`config.mk`:
```
export PLATFORM = asap7
export DESIGN_NAME = ram_arbiter
export DESIGN_NICKNAME = d
export VERILOG_FILES = /design/src/rtl/ram_arbiter.sv
export SDC_FILE = /design/constraint.sdc
export NUM_CORES = 1
export LEC_CHECK = 0
export BUFFER_PORTS_ARGS = -buffer_cell BUFx2_ASAP7_75t_R
export CORE_MARGIN = 1.2
export CORE_UTILIZATION = 51
export CORNER = WC
export CTS_CLUSTER_SIZE = 30
export DETAILED_ROUTE_END_ITERATION = 16
export PLACE_DENSITY = 0.92
export SLEW_MARGIN = 20
export SYNTH_ARGS = -nofsm -noshare
export SYNTH_HDL_FRONTEND = slang
export SYNTH_SLANG_ARGS = --single-unit
```
`constraint.sdc`:
```
# times in ps, capacitances in fF
create_clock -name clk -period 450 [get_ports clk]
set_input_delay 22.5 -clock clk [delete_from_list [all_inputs] [get_ports clk]]
set_output_delay 22.5 -clock clk [all_outputs]
set_load 5 [all_outputs]
```
`src/rtl/ram_arbiter.sv`:
```
// ram_arbiter: two-requester round-robin front end that turns word read/write requests into
// atomic two-beat command sequences for the command-coded RAM. Optional macro: RAM_ARBITER_ADDR_CACHE_EN.
module ram_arbiter #(
    parameter int ADDR_SIZE     = 8,
    parameter bit RR_RESET_LAST = 1'b1
) (
    input  logic                   clk,
    input  logic                   rst_n,
    input  logic [1:0]             req,
    input  logic [1:0]             we,
    input  logic [2*ADDR_SIZE-1:0] addr,
    input  logic [2*ADDR_SIZE-1:0] wdata,
    output logic [1:0]             ack,
    output logic [ADDR_SIZE-1:0]   rdata,
    output logic                   rd_err,
    output logic [ADDR_SIZE+1:0]   ram_din,
    output logic                   ram_rx_valid,
    input  logic [ADDR_SIZE-1:0]   ram_dout,
    input  logic                   ram_tx_valid
);
    typedef enum logic [2:0] {IDLE, WR_ADDR, WR_DATA, RD_ADDR, RD_CMD, RD_WAIT, RD_DONE} state_t;
    state_t state, state_nx;
    logic id_q, last, gnt, hit;
    logic [ADDR_SIZE-1:0] addr_q, wdata_q, addr_sel, wdata_sel;

    // On a tie the requester that was not served last wins
    assign gnt       = (req == 2'b11) ? ~last : req[1];
    assign addr_sel  = gnt ? addr[2*ADDR_SIZE-1:ADDR_SIZE] : addr[ADDR_SIZE-1:0];
    assign wdata_sel = gnt ? wdata[2*ADDR_SIZE-1:ADDR_SIZE] : wdata[ADDR_SIZE-1:0];

`ifdef RAM_ARBITER_ADDR_CACHE_EN
    logic [ADDR_SIZE-1:0] wr_sh, rd_sh;
    logic wr_v, rd_v;
    // Shadows of the RAM's own address registers, valid once an address beat has issued
    always_ff @(posedge clk or negedge rst_n) begin
        if (!rst_n) begin
            wr_sh <= '0;
            rd_sh <= '0;
            wr_v  <= 1'b0;
            rd_v  <= 1'b0;
        end else begin
            if (state == WR_ADDR) begin
                wr_sh <= addr_q;
                wr_v  <= 1'b1;
            end
            if (state == RD_ADDR) begin
                rd_sh <= addr_q;
                rd_v  <= 1'b1;
            end
        end
    end
    assign hit = we[gnt] ? (wr_v && addr_sel == wr_sh) : (rd_v && addr_sel == rd_sh);
`else
    assign hit = 1'b0;
`endif

    always_comb begin
        state_nx     = state;
        ram_din      = '0;
        ram_rx_valid = 1'b0;
        ack          = '0;
        case (state)
            IDLE:    if (|req) state_nx = we[gnt] ? (hit ? WR_DATA : WR_ADDR) : (hit ? RD_CMD : RD_ADDR);
            WR_ADDR: begin
                ram_din      = {2'b00, addr_q};
                ram_rx_valid = 1'b1;
                state_nx     = WR_DATA;
            end
            WR_DATA: begin
                ram_din      = {2'b01, wdata_q};
                ram_rx_valid = 1'b1;
                ack[id_q]    = 1'b1;
                state_nx     = IDLE;
            end
            RD_ADDR: begin
                ram_din      = {2'b10, addr_q};
                ram_rx_valid = 1'b1;
                state_nx     = RD_CMD;
            end
            RD_CMD: begin
                ram_din      = {2'b11, {ADDR_SIZE{1'b0}}};
                ram_rx_valid = 1'b1;
                state_nx     = RD_WAIT;
            end
            RD_WAIT: state_nx = RD_DONE;
            RD_DONE: begin
                ack[id_q] = 1'b1;
                state_nx  = IDLE;
            end
            default: state_nx = IDLE;
        endcase
    end

    always_ff @(posedge clk or negedge rst_n) begin
        if (!rst_n) begin
            state   <= IDLE;
            id_q    <= 1'b0;
            last    <= RR_RESET_LAST;
            addr_q  <= '0;
            wdata_q <= '0;
            rdata   <= '0;
            rd_err  <= 1'b0;
        end else begin
            state <= state_nx;
            if (state == IDLE && |req) begin
                id_q    <= gnt;
                last    <= gnt;
                addr_q  <= addr_sel;
                wdata_q <= wdata_sel;
            end
            // The RAM only refreshes dout/tx_valid on a read command, so tx_valid is a level, never an event
            if (state == RD_WAIT) begin
                rdata <= ram_dout;
                if (!ram_tx_valid) rd_err <= 1'b1;
            end
        end
    end
endmodule

```
==> results by group, run 1 <==
Layout
  – Share of cells above drive strength 1: 0.512
  – Area grow syn2layout: 38.2%
  – Register area: 11.4 µm²
  – Filler cell count: 223
  – Fin cells: 347
  – Antenna cells: 0
  – Net count, final: 343
  – Multi-input logic area: 11.5 µm²

Critical path
  – CP max stage delay: 125 ps
  – Worst Path Buf+Inv: 2
  – CP arrival: 400 ps
  – R2R setup slack: 69 ps
  – Crit-path max FO: 7
  – Worst path slowest cell: DFFASRHQNx1
  – Setup crit start kind: flop
  – Crit end category: output pin
  – CP top delay family: flip-flops
  – Worst Path Required: 428 ps
  – WS Path Type: reg -> out
  – Critical path cell sequence: INVx1 > AND2x2 > OA21x2 > AO21x1 > BUFx2

Route
  – DR pass1 iterations: 4
  – Post-route DRC: 0
  – Final ANT Viol Nets: 0
  – M3 wire length: 251 µm
  – DRT iter0 DRCs: 52
  – Vias per std cell: 6.15
  – Wire length on M2: 198 µm
  – Routed vias: 2134
  – DRT Wirelength: 568 µm
  – M4 WL: 71 µm
  – WL/cell: 1.64 µm

CTS
  – CTS buffer count: 5
  – Worst skew pair latency: 74 ps
  – Maximum clock path buffer count: 2
  – H-tree levels: 2
  – CTS Root Cell: BUFx2
  – Clk sink count: 30
  – Post-CTS sizing: 0
  – Clk slew on worst S/H paths: 47 ps
  – CTS tree: built

Outcome
  – Status: finished, final reports clean

Power and ir drop
  – Sw power: 0.000172 W
  – Switching portion of total power: 0.428
  – Logic gate share of total power: 0.573
  – Sequential power share: 0.317
  – Pwr dens: 11600 mW/mm²
  – Worst vdd ir: 3.14 mV
  – Leakage power: 331 nW
  – Tot Pwr: 0.000402 W
  – Pint: 0.000229 W
  – Clock network fraction of design power: 0.110

Global routing
  – Vias in the first global route: 1978
  – Pin count of the biggest net entering global routing: 22
  – First-pass GRT wire length: 877 µm
  – GRT Residual Overflow: 0
  – Tot GR Track Use: 0.0788

STA
  – Max Fclk: 2370 MHz
  – Final setup skew: 6.65 ps
  – Tightest Pin Transition: 187 ps
  – Setup TNS: 0 ps
  – Slew Limit Headroom: 0.416
  – Fin crit share: 0.939
  – # setup viols final: 0
  – Shortest period the worst path allows: 423 ps
  – Max-slew violations: 0
  – Fin. Hold Viols: 0
  – RSZ-0062 raised after global routing: no

Synth
  – Yosys cell types: 22
  – Post-Syn Area: 25.0 µm²
  – Post-synth top area share: 0.455
  – Flops & latches, synth: 30
  – Dominant cells by area after synthesis: DFFASRHQNx1 46%, AO21x1 9.1%, OA211x2 7.9%, OA21x2 7.4%, NAND2x1 6.3%
  – Synth area leader: DFFASRHQNx1
  – Post-synth ARST share: 1.00
  – Cell count after synthesis: 174
  – Predominant post-synthesis flop cell: DFFASRHQNx1
  – Yosys warning count: 1
  – Post-Syn Area per Cell: 0.144 µm²
  – Most common cell in the netlist: DFFASRHQNx1
  – Commonest cells in the synthesized netlist: 30 x DFFASRHQNx1, 26 x AO21x1, 18 x NAND2x1, 18 x OA21x2, 17 x OA211x2
  – Register area share after synthesis: 0.455

Floorplan
  – Die Area: 88.3 µm²
  – Initial core utilization: 0.535
  – Core box area: 46.7 µm²
  – Cell row count: 25
  – Die Wd: 9.40 µm
  – Io pins: 69
  – Die Y: 9.40 µm

Place
  – HPWL after detailed placement: 419 µm
  – Gpl congestion: 0.555
  – PortBufs: 68
  – Placed cell count: 310

Worst hold path
  – Hold crit path type: in -> reg

Run
  – Max Cap Violations: 0
==> cells in the final DEF (no fill, tap or decap) <==
cell	count
BUFx2	106
DFFASRHQNx1	30
TIEHIx1	30
AO21x1	26
OA21x2	18
NAND2x1	18
OA211x2	17
INVx1	14
AND3x1	12
OAI22x1	8
OR3x1	3
OAI21x1	3
AND2x2	2
AO22x2	2
NAND2x2	1
INVx2	1
AO32x1	1
AND3x4	1
OR2x2	1
BUFx8	1
INVx4	1
BUFx10	1
==> metrics by stage <==
step | setup WS (ps) | hold WS [ps] | utilization | cell area, µm²
floorplan | 108 | -20.3 | - | 26.2
global placement | 75.4 | 39.3 | 0.677 | 31.6
detailed placement | 68.9 | 40.0 | 0.677 | 31.6
CTS | 28.8 | 0.937 | 0.726 | 33.9
global route | 13.9 | 0.400 | 0.740 | 34.5
finish | 27.3 | 4.50 | 0.740 | 34.5
==> metal layers <==
layer  track usage  share of wire  vias to the layer above
M6               0              0                        0
M7               0              0                        -
M5          0.0520          0.081                        0
M2           0.173           0.35                     1094
M3           0.139           0.44                      179
M4          0.0259           0.13                       37
M1               -              -                      824
==> sequential cells by signal (all words and copies together) (netlist names) <==
register	cells
addr_q	8
rdata	8
wdata_q	8
state	3
id_q	1
last	1
rd_err	1
==> logic make-up after synthesis <==
family                 synth area share
AO/OA/AOI/OAI                     0.321
buffers and inverters            0.0817
flip-flops                        0.455
other                           0.00175
AND/OR/NAND/NOR                   0.140
==> power groups by stage <==
stage	sequential (W)	combinational (W)	clock [W]
after floorplan	0.000127	0.000188	0
after global placement	0.000131	0.000218	0
after detailed placement	0.000132	0.000220	0
after CTS	0.000127	0.000230	0.0000443
after global routing	0.000129	0.000240	0.0000465
final	0.000127	0.000230	0.0000441
==> area by class of cell <==
class | instances | share of cell area
Timing Repair Buffer | 101 | 0.213
Tap cell | 50 | 0.0422
Clock inverter | 1 | 0.00253
Sequential cell | 30 | 0.329
Clock buffer | 7 | 0.0215
Multi-Input combinational cell | 113 | 0.334
Tie cell | 30 | 0.0380
Inverter | 15 | 0.0194
==> path summary, 6_finish.rpt <==
kind / from / endpoint / cells past startpoint
setup / recovery: state[1] / ram_rx_valid / 5
hold / removal: addr[3] / addr_q[3] / 3
setup reg to reg: state[2] / wdata_q[2] / 6
hold reg to reg: rdata[0] / rdata[0] / 2
max in group asynchronous: rst_n / state[2] / 5
min in group asynchronous: rst_n / wdata_q[6] / 4
==> worst register-to-register path: stages (launching register included) <==
cell	delay (ps)
DFFASRHQNx1	97
BUFx2	48
AND3x4	48
OAI21x1	19
BUFx2	69
NAND2x1	37
OA21x2	36
==> timing repair <==
item,CTS,global route
setup buffers,3,0
setup endpoints to repair,10,0
hold buffers,17,9
endpoints found under the hold margin,39,9
Note: power is estimated with default switching activity, not from simulation.
==> run 2: changes to the inputs <==
--- a/config.mk
+++ b/config.mk
@@ -12,6 +12,7 @@
 export CTS_CLUSTER_SIZE = 30
 export DETAILED_ROUTE_END_ITERATION = 16
 export PLACE_DENSITY = 0.92
+export RECOVER_POWER = 100
 export SLEW_MARGIN = 20
 export SYNTH_ARGS = -nofsm -noshare
 export SYNTH_HDL_FRONTEND = slang
==> run 2 against run 1 <==
Sequential share of layout area is 0.11 points higher. Routed wire length is 0.18% lower. Die area unchanged. Sequential cell count is the same. Final cell count unchanged. First-iteration DRC count increased by 29%. Setup slack better by 1.9 ps. Clock skew is 0.051 ps higher. Register-to-register slack worse by 17 ps. Combinational power is essentially flat. Cell area down 0.34%.
==> results by group, run 2 (synthesis gave the netlist of run 1 again) <==
CTS
  – Worst skew pair latency: 74 ps
  – CTS tree: built
  – Clk sink count: 30
  – CTS Root Cell: BUFx2
  – H-tree levels: 2
  – CTS buffer count: 5
  – Clk slew on worst S/H paths: 47 ps
  – Post-CTS sizing: 0
  – Maximum clock path buffer count: 2

Critical path
  – Worst Path Required: 428 ps
  – Register-to-Register Path Depth: 6
  – WS Path Type: reg -> out
  – Crit-path max FO: 10
  – Crit end category: output pin
  – CP arrival: 398 ps
  – Setup crit start kind: flop

STA
  – Final setup margin: 29.2 ps
  – RSZ-0062 raised after global routing: no
  – Shortest period the worst path allows: 421 ps
  – # setup viols final: 0
  – Final setup skew: 6.70 ps
  – Slew Limit Headroom: 0.417
  – Fin crit share: 0.935
  – Fin. Hold Viols: 0
  – Tightest Pin Transition: 187 ps
  – Max Fclk: 2380 MHz
  – Setup TNS: 0 ps
  – Max-slew violations: 0

Layout
  – Filler cell count: 225
  – Antenna cells: 0
  – Fin cells: 347
  – Share of cells above drive strength 1: 0.508
  – Area grow syn2layout: 37.8%
  – Net count, final: 343
  – Largest registers: addr_q x8, rdata x8, wdata_q x8
  – Commonest non-fill, non-tap cells in the layout: 106 x BUFx2, 30 x DFFASRHQNx1, 30 x TIEHIx1
  – Post-route cell area: 34.4 µm²
  – Commonest non-fill, non-tap cell in the layout: BUFx2

Route
  – DRT iter0 DRCs: 67
  – M3 wire length: 253 µm
  – Post-route DRC: 0
  – M4 WL: 72 µm
  – DRT Wirelength: 567 µm
  – Routed vias: 2150
  – Wire length on M2: 195 µm
  – WL/cell: 1.63 µm
  – Final ANT Viol Nets: 0
  – Vias per std cell: 6.20
  – DR pass1 iterations: 3

Power and ir drop
  – Pwr dens: 11600 mW/mm²
  – Tot Pwr: 0.000400 W
  – Worst vdd ir: 3.13 mV
  – Leakage power: 329 nW

Place
  – Setup WS pre-CTS: 68.9 ps
  – Placed instance area: 31.6 µm²
  – PortBufs: 68
  – Gpl congestion: 0.555
  – HPWL after detailed placement: 419 µm
  – Placed cell count: 310

Global routing
  – Tot GR Track Use: 0.0788
  – Pin count of the biggest net entering global routing: 22
  – Vias in the first global route: 1978
  – GRT Residual Overflow: 0
  – First-pass GRT wire length: 877 µm

Run
  – Max Cap Violations: 0

Worst hold path
  – WHS Path Cells: 3
  – Hold crit path type: in -> reg

Floorplan
  – Core box area: 46.7 µm²
  – Cell row count: 25
  – Die Wd: 9.40 µm
  – Die Y: 9.40 µm
  – Die Area: 88.3 µm²
  – Io pins: 69
  – Initial core utilization: 0.535

Outcome
  – Status: finished, final reports clean
[run 2: cell types whose count changed in the layout (fill, tap and decap cells not counted)]
| cell | change |
|---|---|
| AND3x1 | +1 |
| AND3x4 | -1 |
[run 2: stage by stage]
| stage | util | hold WS (ps) |
|---|---|---|
| floorplan | - | -20.3 |
| global placement | 0.677 | 39.3 |
| detailed placement | 0.677 | 40.0 |
| CTS | 0.726 | 0.937 |
| global route | 0.738 | 0.400 |
| finish | 0.738 | 4.51 |
[run 2: worst max-delay path, stage by stage (launching register included)]
cell and delay [ps]:
DFFASRHQNx1 102, INVx1 42, BUFx2 60, AND3x1 49
AO21x1 27, BUFx2 42
[run 2: final timing paths]
kind / slack (ps) / end / from
worst min register to register: 102 / rdata[0] / rdata[0]
min in group asynchronous: 22 / wdata_q[6] / rst_n
worst max register to register: 52 / wdata_q[2] / state[2]
worst min-delay path: 5 / addr_q[3] / addr[3]
worst max-delay path: 29 / ram_din[9] / state[0]
max in group asynchronous: 303 / state[2] / rst_n
[run 2: metal layers]
metal | vias to the layer above | share of wire | GRT usage
M2 | 1097 | 0.34 | 0.173
M1 | 824 | - | -
M3 | 194 | 0.45 | 0.139
M4 | 35 | 0.13 | 0.0259
M6 | 0 | 0 | 0
M5 | 0 | 0.081 | 0.0520
M7 | - | 0 | 0
[run 2: cell type report]
| cell class | instances | area [µm²] | area share |
|---|---|---|---|
| inverter | 15 | 0.671 | 0.0195 |
| multi-input combinational | 113 | 11.4 | 0.331 |
| clock inverter | 1 | 0.0875 | 0.00254 |
| tie | 30 | 1.31 | 0.0381 |
| tap | 50 | 1.46 | 0.0424 |
| clock buffer | 7 | 0.744 | 0.0216 |
| timing repair buffer | 101 | 7.36 | 0.214 |
| sequential | 30 | 11.4 | 0.331 |
[run 2: what timing repair did]
item / in CTS / in global routing
setup buffers: 3 / 0
hold buffers: 17 / 9
setup endpoints to repair: 10 / 0
hold endpoints to repair: 39 / 9
[run 2: power by group]
part	switching [W]	internal, W	total, W	leakage, nW
registers	0.0000216	0.000105	0.000127	74.6
clock network	0.0000212	0.0000228	0.0000441	13.7
logic	0.000129	0.0000997	0.000229	241
==> run 3: changes to the inputs <==
--- a/config.mk
+++ b/config.mk
@@ -5,13 +5,14 @@
 export SDC_FILE = /design/constraint.sdc
 export NUM_CORES = 1
 export LEC_CHECK = 0
+export ABC_AREA = 1
 export BUFFER_PORTS_ARGS = -buffer_cell BUFx2_ASAP7_75t_R
 export CORE_MARGIN = 1.2
-export CORE_UTILIZATION = 51
+export CORE_UTILIZATION = 52
 export CORNER = WC
 export CTS_CLUSTER_SIZE = 30
 export DETAILED_ROUTE_END_ITERATION = 16
-export PLACE_DENSITY = 0.92
+export PLACE_DENSITY = 0.93
 export RECOVER_POWER = 100
 export SLEW_MARGIN = 20
 export SYNTH_ARGS = -nofsm -noshare
==> constraint.sdc (replaced) <==
# times in ps, capacitances in fF
create_clock -name clk -period 455 [get_ports clk]
set_input_delay 22.75 -clock clk [delete_from_list [all_inputs] [get_ports clk]]
set_output_delay 22.75 -clock clk [all_outputs]
set_load 5 [all_outputs]
==> run 3 against run 2 <==
Utilization up 9.8 points. Combinational power rose by 21%. Clock skew increased by 0.25 ps. Global-route usage grew 1.4 points. Worst hold slack lost 1.6 ps. Register-to-register slack lost 18 ps. Critical endpoint is now ram_din[2]. Largest power group unchanged. Highest routed layer unchanged.
==> results by group, run 3 <==
CTS
  – Clk slew on worst S/H paths: 46 ps
  – Maximum clock path buffer count: 2
  – H-tree levels: 2
  – Clk sink count: 30
  – CTS tree: built
  – CTS Root Cell: BUFx2
  – CTS buffer count: 5
  – Worst skew pair latency: 75 ps

Layout
  – Largest registers: addr_q x8, rdata x8, wdata_q x8
  – Net count, final: 413
  – Area grow syn2layout: 51.1%
  – Fin cells: 417
  – Antenna cells: 0
  – Commonest non-fill, non-tap cell in the layout: BUFx2
  – Commonest non-fill, non-tap cells in the layout: 158 x BUFx2, 51 x OAI21x1, 30 x INVx1, 30 x DFFASRHQNx1, 30 x TIEHIx1
  – Share of cells above drive strength 1: 0.452

Place
  – Placed cell count: 327
  – Setup WS pre-CTS: 73.1 ps
  – PortBufs: 68
  – HPWL after detailed placement: 417 µm
  – Gpl congestion: 0.525

Floorplan
  – Die Area: 90.7 µm²
  – Cell row count: 25
  – Core box area: 47.7 µm²
  – Die Wd: 9.52 µm
  – Die Y: 9.52 µm
  – Initial core utilization: 0.553
  – Io pins: 69

Critical path
  – CP arrival: 419 ps
  – Crit end category: output pin
  – WS Path Type: reg -> out
  – Setup crit start kind: flop
  – Crit-path max FO: 11
  – Worst Path Required: 432 ps

Route
  – Post-route DRC: 0
  – Vias per std cell: 5.77
  – WL/cell: 1.65 µm
  – Routed vias: 2406
  – Final ANT Viol Nets: 0
  – DRT Wirelength: 689 µm
  – M4 WL: 57 µm
  – DRT iter0 DRCs: 50
  – Wire length on M2: 206 µm
  – M3 wire length: 365 µm
  – DR pass1 iterations: 3

Synth
  – Synth area leader: DFFASRHQNx1
  – Most common cell in the netlist: OAI21x1
  – Post-synth ARST share: 1.00
  – Predominant post-synthesis flop cell: DFFASRHQNx1
  – Flops & latches, synth: 30
  – Post-synth top area share: 0.431
  – Commonest cells in the synthesized netlist: 51 x OAI21x1, 30 x DFFASRHQNx1, 30 x INVx1, 27 x NOR2x1, 12 x AO21x1
  – Register area share after synthesis: 0.431
  – Dominant cells by area after synthesis: DFFASRHQNx1 43%, OAI21x1 23%, NOR2x1 9.0%, INVx1 5.0%, AO21x1 4.0%
  – Cell count after synthesis: 187
  – Yosys cell types: 21
  – Post-Syn Area per Cell: 0.141 µm²
  – Post-Syn Area: 26.4 µm²
  – Yosys warning count: 1

Worst hold path
  – Hold crit path type: in -> reg

STA
  – Max-slew violations: 0
  – Tightest Pin Transition: 221 ps
  – # setup viols final: 0
  – Fin. Hold Viols: 0
  – Fin crit share: 0.972
  – WHS: 2.90 ps
  – Slew Limit Headroom: 0.309
  – Final setup margin: 12.8 ps
  – Final setup skew: 6.95 ps
  – Max Fclk: 2260 MHz
  – Shortest period the worst path allows: 442 ps

Outcome
  – Status: finished, final reports clean

Power and ir drop
  – Leakage power: 370 nW
  – Worst vdd ir: 3.04 mV
  – Tot Pwr: 0.000445 W
  – Pwr dens: 11200 mW/mm²

Run
  – Max Cap Violations: 0

Global routing
  – First-pass GRT wire length: 1050 µm
  – GRT Residual Overflow: 0
  – Tot GR Track Use: 0.0931
  – Pin count of the biggest net entering global routing: 31
  – Vias in the first global route: 2320
==> run 3: metrics by stage <==
| stage | setup TNS (ps) | instance area, µm² | utilization |
|---|---|---|---|
| final | 0 | 39.9 | 0.835 |
| after global routing | -0.840 | 39.9 | 0.835 |
| after CTS | 0 | 39.0 | 0.818 |
| after detailed placement | 0 | 33.1 | 0.694 |
| after global placement | 0 | 33.1 | 0.694 |
| after floorplan | 0 | 27.7 | - |
==> run 3: cell families after synthesis <==
group | synth area share
AOI/OAI and AO/OA | 0.314
and+or+nand+nor | 0.156
other | 0.00166
DFF | 0.431
buffers and inverters | 0.0972
==> run 3: timing repair <==
item | 4_1_cts | 5_1_grt
hold endpoints to repair | 55 | 17
endpoints found under the setup margin | 10 | 8
hold buffers | 69 | 9
setup buffers | 1 | 3
resized for setup | 0 | 0
==> run 3: path summary, 6_finish.rpt <==
kind / start / to / slack (ps) / cells past startpoint
setup / recovery: state[0] / ram_din[2] / 13 / 4
min in group asynchronous: rst_n / id_q / 22 / 3
setup reg to reg: state[0] / rdata[0] / 34 / 5
max in group asynchronous: rst_n / last / 339 / 3
hold reg to reg: last / last / 89 / 1
hold / removal: we[1] / state[1] / 3 / 5
==> run 3: critical path: stages (launching register included) <==
cell and delay [ps]:
DFFASRHQNx1 145, INVx1 41, AND2x2 61, AO22x1 49, BUFx2 45
==> run 3: where the power goes <==
| part | total (W) | switching, W | internal (W) |
|---|---|---|---|
| combinational | 0.000276 | 0.000163 | 0.000113 |
| sequential | 0.000125 | 0.0000179 | 0.000107 |
| clock | 0.0000446 | 0.0000213 | 0.0000233 |
==> run 3: routing by layer <==
metal	global-route usage	share of wire
M4	0.0269	0.083
M7	0	0
M3	0.201	0.53
M5	0.0513	0.086
M6	0	0
M2	0.174	0.30
==> run 3: cell type report <==
type	count	area [µm²]
multi-input cells	115	12.3
flip-flops and latches	30	11.4
repair buffers	153	11.2
fillers	192	7.87
well taps	50	1.46
inverters	31	1.40
tie cells	30	1.31
clock buffers	8	0.816
